File: config.mk
export PLATFORM = ihp-sg13g2
export DESIGN_NAME = ddf_kln_delay_line_flat
export DESIGN_NICKNAME = d
export VERILOG_FILES = /design/src/rtl/ddf_kln_delay_line_if.sv /design/src/rtl/ddf_kln_delay_line.sv /design/src/flat_wrapper.sv
export SDC_FILE = /design/constraint.sdc
export NUM_CORES = 1
export LEC_CHECK = 0
export ABC_CLOCK_PERIOD_IN_PS = 1450
export BUFFER_PORTS_ARGS = -buffer_cell sg13g2_buf_2
export CAP_MARGIN = 10
export CORE_UTILIZATION = 60
export CTS_BUF_LIST = sg13g2_buf_16
export DETAILED_ROUTE_END_ITERATION = 12
export PLACE_DENSITY = 0.94
export SLEW_MARGIN = 20
export SYNTH_ARGS = -nofsm -noshare
export SYNTH_HDL_FRONTEND = slang
export SYNTH_SLANG_ARGS = --single-unit
export TNS_END_PERCENT = 100
File: constraint.sdc
create_clock -name CP -period 1.45 [get_ports CP]
set_clock_uncertainty 0.15 [all_clocks]
set_input_delay 0.145 -clock CP [delete_from_list [all_inputs] [get_ports CP]]
set_output_delay 0.145 -clock CP [all_outputs]
set_load 0.005 [all_outputs]
File: src/rtl/ddf_kln_delay_line_if.sv
// Data and control bundle for ddf_kln_delay_line. The master side drives the
// word, enables and tap select, and the slave side returns the tapped word and status.
`timescale 1ns/1ps
interface ddf_kln_delay_line_if #(
  parameter int WIDTH = 8,
  parameter int DEPTH = 8,
  parameter int SELW  = $clog2(DEPTH)
);
  logic [WIDTH-1:0] D;
  logic             EN;
  logic             CLR;
  logic             MODE;
  logic [SELW-1:0]  SEL;
  logic [WIDTH-1:0] Q;
  logic             QV;
  logic [SELW:0]    FILL;

  modport master (output D, EN, CLR, MODE, SEL, input Q, QV, FILL);
  modport slave  (input D, EN, CLR, MODE, SEL, output Q, QV, FILL);
endinterface

File: src/rtl/ddf_kln_delay_line.sv
// Clearable multi-bit delay line with a selectable output tap, a saturating fill
// counter driving a valid flag, and a recirculate mode that loops the chain on its tap.
`timescale 1ns/1ps
module ddf_kln_delay_line #(
  parameter int WIDTH = 8,
  parameter int DEPTH = 8,
  parameter int SELW  = $clog2(DEPTH)
) (
  input  logic                 CP,
  input  logic                 KLN,
  ddf_kln_delay_line_if.slave  bus
);

  localparam logic [SELW:0] FILL_MAX = (SELW+1)'(DEPTH);

  logic [WIDTH-1:0] r_stage [DEPTH];
  logic [SELW:0]    r_fill;
  logic [SELW-1:0]  w_tap;
  logic [WIDTH-1:0] w_tap_word;

  // Out-of-range selects only exist when DEPTH is not a power of two.
  generate
    if ((1 << SELW) == DEPTH) begin : g_pow2
      assign w_tap = bus.SEL;
    end else begin : g_clamp
      assign w_tap = (bus.SEL > SELW'(DEPTH-1)) ? SELW'(DEPTH-1) : bus.SEL;
    end
  endgenerate

  assign w_tap_word = r_stage[w_tap];

  always_ff @(posedge CP or negedge KLN) begin
    if (!KLN) begin
      for (int i = 0; i < DEPTH; i++) r_stage[i] <= '0;
      r_fill <= '0;
    end else if (bus.CLR) begin
      for (int i = 0; i < DEPTH; i++) r_stage[i] <= '0;
      r_fill <= '0;
    end else if (bus.EN) begin
      r_stage[0] <= bus.MODE ? w_tap_word : bus.D;
      for (int i = 1; i < DEPTH; i++) r_stage[i] <= r_stage[i-1];
      // Recirculation reuses old words, so it never adds to the valid count.
      if (!bus.MODE && (r_fill != FILL_MAX)) r_fill <= r_fill + 1'b1;
    end
  end

  assign bus.Q    = w_tap_word;
  assign bus.QV   = (r_fill > {1'b0, w_tap});
  assign bus.FILL = r_fill;

endmodule

File: src/flat_wrapper.sv
// flat-port wrapper written by rule: the top's interface ports become plain ports
module ddf_kln_delay_line_flat 
#(
  parameter int WIDTH = 8,
  parameter int DEPTH = 8,
  parameter int SELW  = $clog2(DEPTH)
)
  (CP, KLN, bus_D, bus_EN, bus_CLR, bus_MODE, bus_SEL, bus_Q, bus_QV, bus_FILL);
  ddf_kln_delay_line_if #(.WIDTH(WIDTH), .DEPTH(DEPTH), .SELW(SELW)) bus_i ();
  input  logic CP;
  input  logic KLN;
  input wire logic [$bits(bus_i.D)-1:0] bus_D;
  input wire logic [$bits(bus_i.EN)-1:0] bus_EN;
  input wire logic [$bits(bus_i.CLR)-1:0] bus_CLR;
  input wire logic [$bits(bus_i.MODE)-1:0] bus_MODE;
  input wire logic [$bits(bus_i.SEL)-1:0] bus_SEL;
  output wire logic [$bits(bus_i.Q)-1:0] bus_Q;
  output wire logic [$bits(bus_i.QV)-1:0] bus_QV;
  output wire logic [$bits(bus_i.FILL)-1:0] bus_FILL;
  assign bus_i.D = bus_D;
  assign bus_i.EN = bus_EN;
  assign bus_i.CLR = bus_CLR;
  assign bus_i.MODE = bus_MODE;
  assign bus_i.SEL = bus_SEL;
  assign bus_Q = bus_i.Q;
  assign bus_QV = bus_i.QV;
  assign bus_FILL = bus_i.FILL;
  ddf_kln_delay_line #(.WIDTH(WIDTH), .DEPTH(DEPTH), .SELW(SELW)) u_core (.CP(CP), .KLN(KLN), .bus(bus_i));
endmodule
# Yosys cells after proc, flatten, opt, wreduce, memory -nomap -nowiden
# Index checks and enable logic that the tools add are counted.
[classes]
add_sub_neg = 1
magnitude_cmp = 2
eq_ne = 1
n_mux = 9
n_bitwise = 1
reduce_logical = 5
[ops]
columns = ["cell", "n"]
rows = [
  ["64-bit 2-to-1 mux", 2],
  ["8-bit binary-select mux with 3-bit select", 1],
  ["8-bit 2-to-1 mux", 3],
  ["4-bit 2-to-1 mux", 3],
  ["4-bit by 1-bit adder with 4-bit output, second input constant", 1],
  ["4-bit greater-or-equal comparator, second input constant", 1],
  ["4-bit by 3-bit greater-than comparator with 1-bit output", 1],
  ["4-bit inequality test, second input constant", 1],
  ["3-bit NOT with 4-bit output", 1],
  ["2-bit nonzero test", 2],
  ["2-bit AND reduction", 1],
  ["1-bit logical AND", 1],
  ["1-bit zero test", 1],
]
[totals]
register_bits = 68
input_bits = 16
out_inout_bits = 13
word_cells = 28

# Longest topological paths before layout
# Gate-level depths: netlist of run 1.
[depth]
word_depth = 7
depth_mapped = 6
mapped_depth_nobuf = 4

# Least setup slack after synthesis of run 1
# OpenSTA, ideal clock, no wires.
[synth_path]
kind = "input port to flip-flop"
startpoint = "input bus_SEL[2]"
endpoint = "register u_core.r_stage[58] (netlist name)"
setup_time_ps = 119
arrival_time_ps = 733
required_ps = 1181
setup_slack_ps = 448
cell_stages = 5
cell_sequence = "buf_16 > buf_16 > mux2_1 > mux4_1 > a21o_1"
[synth_via]
elab_chain_len = 7
[synth_rtl]
columns = ["item", "line", "source"]
rows = [
  ["start, declared", "flat_wrapper.sv:16", "input wire logic [$bits(bus_i.SEL)-1:0] bus_SEL;"],
  ["3-bit NOT with 4-bit output (not written as such)", "ddf_kln_delay_line.sv:30", "assign w_tap_word = r_stage[w_tap];"],
  ["8-bit binary-select mux with 3-bit select", "ddf_kln_delay_line.sv:30", ""],
  ["8-bit 2-to-1 mux (not written as such) (2 in series)", "ddf_kln_delay_line.sv:30", ""],
  ["via bus_Q[2]", "flat_wrapper.sv:17", "output wire logic [$bits(bus_i.Q)-1:0] bus_Q;"],
  ["8-bit 2-to-1 mux", "ddf_kln_delay_line.sv:40", "r_stage[0] <= bus.MODE ? w_tap_word : bus.D;"],
  ["64-bit 2-to-1 mux", "ddf_kln_delay_line.sv:39", "end else if (bus.EN) begin"],
  ["64-bit 2-to-1 mux", "ddf_kln_delay_line.sv:36", "end else if (bus.CLR) begin"],
  ["end, declared", "ddf_kln_delay_line.sv:16", "logic [WIDTH-1:0] r_stage [DEPTH];"],
]
# The timed path passes the listed nets, and every way through them passes these cells. The select of a mux whose other input is x is not followed.
# A chain may end at the register's enable or synchronous reset.

# Worst setup path in the final report of run 1
[layout_path]
startpoint = "input bus_SEL[2]"
endpoint = "output bus_Q[5]"
[layout_via]
elab_chain_len = 4
[layout_rtl]
columns = ["item", "line"]
rows = [
  ["3-bit NOT with 4-bit output (not written as such)", "ddf_kln_delay_line.sv:30"],
  ["8-bit binary-select mux with 3-bit select", "ddf_kln_delay_line.sv:30"],
  ["8-bit 2-to-1 mux (not written as such) (2 in series)", "ddf_kln_delay_line.sv:30"],
  ["end, declared", "flat_wrapper.sv:17"],
]
# No other way between the ends. The select of a mux whose other input is x is not followed.

==> results.cfg, run 1 <==
[synthesis]
ys_types = 24
synthCells = 362
yosys_warnings = 1
yosysTopAreaCell = dfrbpq_1
yosysMostFrequentCell = nand2_1
syn-num-nets = 378
synth_ff_type = dfrbpq_1
synth.top_cell.area_share = 0.511
ys_seq_area_frac = 0.511
synth_area_leaders = dfrbpq_1, nand2_1, a21oi_1
synthesis.area_um2 = 6520
synth.top_cells.by_count = nand2_1, dfrbpq_1, a21oi_1
syn_avg_cell_area_um2 = 18.0
ys_seq_elements = 68

[sta]
fmax_ghz = 0.732
rsz0062_at_grt = no
slew_headroom = 0.855
setup_tns_ns = 0
timing.final.hold_violations = 0
finalCriticalPeriod_ns = 1.37
fin_crit_sh = 0.942
slew_violations = 0
drv_fanout = 1
final-setup-viol-count = 0
tightest_slew_ns = 0.363

[clock_tree]
cts_max_level = 4
cts.sinks = 68
cts_buffers = 17
cts_tree = built
cts_buffer_depth = 2
cts_setup_buffers = 0
clkSlewWorstSetupHoldPaths_ns = 0.02
clock_latency_ns = 0.21
cts-root-buf = buf_16

[outcome]
status = finished with violations
violations = max-fanout violations

[drt]
via_count = 3018
wl_um = 13400
vias_per_cell = 6.83
ant_nets = 0
drt_first_pass_iters = 4
wl_metal4_um = 1040
wl_metal2_um = 7080
drt_drc_violations_left = 0
dr.first_iter.drc_count = 252
metal3_length_um = 5230
wl_per_cell_um = 30.3

[layout]
final_util = 0.720
antenna_cells = 0
area_delta_synth_final_pct = 17.0
drive_gt1_frac = 0.133
fin_nets = 448

[power_and_ir_drop]
power.leakage_nw = 245
p_per_area_nw_per_um2 = 683
ir_worst_vdd_mv = 9.02

[worst_setup_path]
critPathLaunch = bus_SEL[2]
start_kind = primary input
r2r_start = u_core.r_stage[37]$_DFFE_PN0P_
rrSetupSlack_ns = 0.46
cp-end-kind = output port
rr_endpoint = u_core.r_stage[61]$_DFFE_PN0P_
cp.required_ns = 1.15
crit_path_max_fanout = 8
reg2reg_depth = 3
path_class = primary input to output port
arrival_ns = 1.07

[run]
maxCapViolCount = 0

[floorplanning]
die_area_um2 = 19400
core-area_um2 = 10600
die_height_um = 139
die_w_um = 139
io_pins = 29
num_rows = 27
start_util = 0.616
taps = 0

[worst_hold_path]
min_from = bus_D[7]
worst_hold_path.num_cells = 3
worstHoldPathType = primary input to flip-flop
min_to = u_core.r_stage[63]$_DFFE_PN0P_

[placement]
place_congestion = 0.499
dpl.hpwl_um = 8640
port_buffers = 28

[grt]
grt_pass1_wl_um = 21000
grtUsageTotal = 0.0990
grt_pass1_vias = 3025
grt_max_degree = 17
antenna_found_initial = 0
grt_remaining_overflow = 0
[placed cells by master (no fill, tap or decap)]
cell / Yosys / routed
mux2_2: 4 / 4
nand4_1: 1 / 1
o21ai_1: 3 / 3
buf_4: 0 / 1
nor2b_2: 1 / 1
buf_1: 19 / 41
xnor2_1: 1 / 1
nand3_1: 2 / 2
nor2_1: 6 / 6
nand2_1: 121 / 121
buf_2: 2 / 34
xor2_1: 2 / 2
nor2b_1: 2 / 2
nand3b_1: 6 / 6
a21o_1: 7 / 7
dlygate4sd3_1: 0 / 2
mux2_1: 28 / 28
a22oi_1: 1 / 1
inv_1: 4 / 16
nor3_2: 1 / 1
a21oi_1: 66 / 66
buf_16: 4 / 17
dfrbpq_1: 68 / 68
mux4_1: 8 / 8
buf_8: 3 / 1
nand2b_1: 2 / 2
[worst max-delay path, stage by stage]
cell and delay (ns):
buf_2 0.11, buf_8 0.11, buf_2 0.14, mux2_1 0.20
mux4_1 0.25, buf_2 0.11
[timing repair]
item                                   in CTS  in global routing
hold buffers                                2                  0
endpoints found under the hold margin       6                  0
resized for setup                           0                  0
[area by class of cell]
class / count / area, µm²
clock buffers: 17 / 771
clock inverters: 12 / 65.3
fillers: 426 / 2960
inverters: 4 / 21.8
multi-input cells: 262 / 2750
flip-flops and latches: 68 / 3330
repair buffers: 79 / 677
[cells by family after synthesis]
kind of cell              synth area share
and+or+nand+nor                      0.168
AOI/OAI and AO/OA                    0.111
DFF                                  0.511
muxes                                0.137
buffers and inverters               0.0660
xor gates and xnor gates           0.00668
[how the worst max path moves through the flow]
stage / slack (ns) / to
3_5_place_dp: 0.11 / u_core.r_stage[61]$_DFFE_PN0P_
6_report: 0.08 / bus_Q[5]
5_1_grt: 0.03 / bus_Q[5]
4_1_cts: 0.06 / bus_Q[5]
2_1_floorplan: 0.45 / u_core.r_stage[58]$_DFFE_PN0P_
3_3_place_gp: 0.17 / bus_Q[1]
[flip-flops by register name, indices dropped and copies added (netlist names)]
name / flops
u_core.bus.FILL: 4
u_core.r_stage: 64
[routing by layer]
layer / global-route usage / share of wire
Metal2: 0.265 / 0.53
Metal3: 0.139 / 0.39
Metal4: 0.00868 / 0.078
Metal5: 0 / 0.0027
[power by group]
| group | internal, mW | total [mW] | switching, mW |
|---|---|---|---|
| Clock | 1.71 | 2.39 | 0.682 |
| Combinational | 0.101 | 0.235 | 0.133 |
| Sequential | 2.56 | 2.58 | 0.0119 |
[per-stage QoR]
| stage | area (µm²) | cells | power (mW) | setup WS [ns] | hold WS (ns) |
|---|---|---|---|---|---|
| floorplan | 6520 | 362 | 2.75 | 0.448 | 0.0920 |
| global placement | 6750 | 411 | 2.81 | 0.165 | 0.139 |
| detailed placement | 6750 | 411 | 2.82 | 0.114 | 0.144 |
| CTS | 7620 | 442 | 5.22 | 0.0645 | 0.0157 |
| global route | 7620 | 442 | 5.31 | 0.0280 | 0.0173 |
| finish | 7620 | 442 | 5.21 | 0.0839 | 0.0397 |
Power figures use the tool's default switching activity.
==> run 2: changes to the inputs <==
Settings changed: CORE_UTILIZATION 60 to 25, PLACE_DENSITY 0.94 to 0.52, REMOVE_ABC_BUFFERS set to 1.
==> run 2 against run 1 <==
Against the previous run:
- the run still ends with max-fanout violations unresolved
- sequential cell count unchanged
- clock-buffer cell count unchanged
- first-iteration DRC count down 47%
==> results.cfg, run 2 (synthesis results as in run 1) <==
[worst_setup_path]
cp-end-kind = output port
crit_slowest_cell = mux4_1
path_cells = buf_2 -> buf_1 -> mux2_2 -> mux4_1 -> buf_2
path_class = primary input to output port
cp.required_ns = 1.15
crit_path_max_fanout = 8
arrival_ns = 0.95
r2r_start = u_core.r_stage[35]$_DFFE_PN0P_
critPathLaunch = bus_SEL[2]
cpMostUsedCell = buf_2
slowest_delay_ns = 0.22
start_kind = primary input

[clock_tree]
cts-root-buf = buf_16
hold_buffers = 3
cts_setup_buffers = 0
cts_tree = built
cts.sinks = 68
cts_max_level = 4
cts_buffer_depth = 2
cts_resized = 0
cts_buffers = 17
clock_latency_ns = 0.21
clkSlewWorstSetupHoldPaths_ns = 0.02

[placement]
place_area_um2 = 6840
place_congestion = 0.462
port_buffers = 28
dpl.hpwl_um = 8930

[worst_hold_path]
worstHoldPathType = primary input to flip-flop
min_from = bus_EN

[layout]
mostFrequentLayoutCells = nand2_1, dfrbpq_1, a21oi_1
fin_nets = 457
area_delta_synth_final_pct = 18.6
largest_register_ff_count = 64
final_cell_area_um2 = 7730
antenna_cells = 0
fill_cells = 1702
layout_commonest_cell = nand2_1
drive_gt1_frac = 0.155
ff_latch_area_um2 = 3330
regMostFlops = u_core.r_stage
multi_input_area_um2 = 2750

[floorplanning]
die_area_um2 = 38600
start_util = 0.255
die_w_um = 196
io_pins = 29
die_height_um = 196
num_rows = 42
taps = 0
core-area_um2 = 25500

[grt]
grt_remaining_overflow = 0
grt_pass1_vias = 3000
grt_max_degree = 17
grtUsageTotal = 0.0443
antenna_found_initial = 0
grt_pass1_wl_um = 19500

[sta]
fmax_ghz = 0.802
slew_headroom = 0.930
final-setup-viol-count = 0
slew_violations = 0
drv_fanout = 1
rsz0062_at_grt = no
timing.final.hold_violations = 0
setup_tns_ns = 0
tightest_slew_ns = 0.174
fin_crit_sh = 0.860
finalCriticalPeriod_ns = 1.25

[drt]
ant_nets = 0
via_count = 2709
wl_metal4_um = 184
wl_um = 12100
drt_first_pass_iters = 4
metal3_length_um = 5650
dr.first_iter.drc_count = 134
vias_per_cell = 6.01
wl_metal2_um = 6240
drt_drc_violations_left = 0
wl_per_cell_um = 26.8

[outcome]
status = finished with violations
violations = max-fanout violations

[power_and_ir_drop]
ir_worst_vdd_mv = 11.1
power.leakage_nw = 1150
p_per_area_nw_per_um2 = 676

[run]
maxCapViolCount = 0
## run 2: through the flow
stage / setup WS [ns] / power [mW] / hold slack, ns / util / instances
final: 0.203 / 5.22 / 0.0412 / 0.303 / 451
after global routing: 0.116 / 5.37 / 0.0359 / 0.303 / 451
after CTS: 0.182 / 5.26 / 0.0267 / 0.303 / 451
after detailed placement: 0.189 / 2.84 / 0.148 / 0.268 / 419
after global placement: 0.202 / 2.83 / 0.142 / 0.268 / 419
after floorplan: 0.117 / 2.67 / 0.0477 / - / 334
## run 2: cell type report
type	instances	share of cell area
timing repair buffer	88	0.102
clock buffer	17	0.0998
clock inverter	12	0.00845
inverter	4	0.00282
sequential	68	0.431
multi-input combinational	262	0.356
## run 2: worst max-delay path: cells and delay by family
family,cells,cell delay (ns)
muxes,2,0.43
buffers and inverters,3,0.38
## run 2: worst paths after layout
kind / to / depth (start not counted) / slack [ns]
max: bus_Q[7] / 5 / 0.20
min: u_core.r_stage[54]$_DFFE_PN0P_ / 3 / 0.04
max reg2reg: u_core.r_stage[59]$_DFFE_PN0P_ / 3 / 0.52
min reg2reg: u_core.r_stage[11]$_DFFE_PN0P_ / 2 / 0.15
max in group asynchronous: u_core.r_stage[9]$_DFFE_PN0P_ / 4 / 0.38
min in group asynchronous: u_core.r_stage[18]$_DFFE_PN0P_ / 2 / 0.37
## run 2: per-layer routing
layer,track usage,share of wire
Metal2,0.107,0.52
Metal3,0.0740,0.47
Metal4,0,0.015
Metal5,0,0
## run 2: power by group
group	internal (mW)	switching (mW)	total (mW)
registers	2.56	0.0107	2.58
clock network	1.71	0.693	2.41
logic	0.110	0.132	0.242
==> run 3: changes to the inputs <==
Settings changed: HOLD_SLACK_MARGIN set to 0.12.
==> run 3 against run 2 <==
Against the previous run:
- the run still ends with max-fanout violations unresolved
- sequential power about the same
- wire length up 0.27%
- worst setup slack worse by 0.082 ns
- combinational power increased by 6%
- maximum frequency shrank 6.1%
- via count rose by 0.96%
- worst hold slack gained 0.11 ns
- sequential share of layout area down 0.74 points
- critical path type is now primary input to flip-flop
- critical endpoint is now u_core.r_stage[10]$_DFFE_PN0P_
==> results.cfg, run 3 (synthesis results as in run 1) <==
[outcome]
status = finished with violations
violations = max-fanout violations

[worst_setup_path]
crit_slowest_cell = dlygate4sd3_1
start_kind = primary input
slowest_delay_ns = 0.34
path_cells = dlygate4sd3_1 -> buf_2 -> buf_1 -> buf_1 -> buf_1 -> nand2_1 -> a21oi_1
path_class = primary input to flip-flop
cpMostUsedCell = buf_1
arrival_ns = 1.26
crit_path_max_fanout = 8
cp.required_ns = 1.38
cp-end-kind = flip-flop

[clock_tree]
cts.sinks = 68
cts_setup_buffers = 0
clock_latency_ns = 0.21
cts_buffer_depth = 2
cts_buffers = 17
cts_max_level = 4
cts-root-buf = buf_16
cts_tree = built
clkSlewWorstSetupHoldPaths_ns = 0.02

[drt]
drt_first_pass_iters = 4
vias_per_cell = 5.96
via_count = 2735
drt_drc_violations_left = 0
wl_um = 12100
dr.first_iter.drc_count = 158
ant_nets = 0
wl_per_cell_um = 26.4

[grt]
antenna_found_initial = 0
grt_pass1_vias = 3025
grt_use_metal3 = 0.0742
grt_max_degree = 17
grtUsageTotal = 0.0444
groute.layer.metal4.usage = 0
grtUsagemetal2 = 0.107
busiest_layer = Metal2
grt_pass1_wl_um = 19600
grt_remaining_overflow = 0

[sta]
drv_fanout = 1
slew_headroom = 0.931
rsz0062_at_grt = no
fin_crit_sh = 0.916
fmax_ghz = 0.752
whs_ns = 0.152
setup_tns_ns = 0
tightest_slew_ns = 0.174
timing.final.hold_violations = 0
final-setup-viol-count = 0
slew_violations = 0
finalCriticalPeriod_ns = 1.33

[layout]
drive_gt1_frac = 0.157
antenna_cells = 0
fin_nets = 465
regMostFlops = u_core.r_stage
mostFrequentLayoutCells = nand2_1, dfrbpq_1, a21oi_1
layout_commonest_cell = nand2_1
area_delta_synth_final_pct = 20.7
largest_register_ff_count = 64

[floorplanning]
taps = 0
die_w_um = 196
die_height_um = 196
io_pins = 29
num_rows = 42
core-area_um2 = 25500
start_util = 0.255
die_area_um2 = 38600

[power_and_ir_drop]
switchingPower_mw = 0.840
power.leakage_nw = 1150
seq_power_share = 0.491
intPower_mw = 4.40
p_total_mw = 5.24
p_comb_frac = 0.049
p_sw_frac = 0.160
p_per_area_nw_per_um2 = 666
clkPwrFrac = 0.460
ir_worst_vdd_mv = 9.80

[placement]
dpl.hpwl_um = 8930
place_congestion = 0.462
port_buffers = 28

[worst_hold_path]
worstHoldPathType = flip-flop to flip-flop

[run]
maxCapViolCount = 0
[run 3: changes by cell type in the layout (fill, tap and decap cells not counted)]
| cell | change |
|---|---|
| dlygate4sd3_1 | +8 |
| buf_1 | -1 |
| buf_2 | +1 |
| inv_1 | -1 |
| inv_2 | +1 |
[run 3: final cells by class]
| type | instances | area (µm²) |
|---|---|---|
| clock inverters | 12 | 65.3 |
| multi-input cells | 262 | 2750 |
| clock buffers | 17 | 771 |
| fillers | 1695 | 17700 |
| inverters | 4 | 23.6 |
| flip-flops and latches | 68 | 3330 |
| repair buffers | 96 | 918 |
[run 3: critical path, delay by kind of cell]
kind	cells	cell delay, ns
simple gates	1	0.08
buf+inv	5	0.96
compound gates	1	0.07
[run 3: stage by stage]
step                std cells  worst slack [ns]  utilization  cell area, µm²
detailed placement        419             0.189        0.268            6840
CTS                       459            0.0753        0.308            7860
floorplan                 334             0.117            -            6110
global route              459            0.0373        0.308            7860
finish                    459             0.121        0.308            7860
global placement          419             0.202        0.268            6840
[run 3: final timing paths]
| kind | startpoint | to | slack, ns | depth (start not counted) |
|---|---|---|---|---|
| worst max-delay path | bus_EN | u_core.r_stage[10]$_DFFE_PN0P_ | 0.12 | 7 |
| worst min-delay path | u_core.r_stage[2]$_DFFE_PN0P_ | u_core.r_stage[2]$_DFFE_PN0P_ | 0.15 | 2 |
| worst max register to register | u_core.r_stage[35]$_DFFE_PN0P_ | u_core.r_stage[59]$_DFFE_PN0P_ | 0.53 | 3 |
| worst min register to register | u_core.r_stage[2]$_DFFE_PN0P_ | u_core.r_stage[2]$_DFFE_PN0P_ | 0.15 | 2 |
| max in group asynchronous | KLN | u_core.r_stage[51]$_DFFE_PN0P_ | 0.38 | 4 |
| min in group asynchronous | KLN | u_core.r_stage[18]$_DFFE_PN0P_ | 0.37 | 2 |
[run 3: per-layer routing]
metal	wire length (µm)	vias up
Metal5	0	-
Metal4	177	0
Metal3	5640	27
Metal2	6280	1238
Metal1	-	1470
[run 3: what timing repair did]
action,4_1_cts,5_1_grt
resized for setup,0,2
hold buffers,11,0
setup endpoints to repair,0,2
endpoints found under the hold margin,18,0
[run 3: power by group through the flow]
stage               Sequential (mW)  Combinational (mW)  Clock (mW)
global placement               2.60               0.238           0
floorplan                      2.59              0.0813           0
CTS                            2.58               0.259        2.44
global route                   2.58               0.280        2.52
detailed placement             2.60               0.240           0
finish                         2.58               0.256        2.41
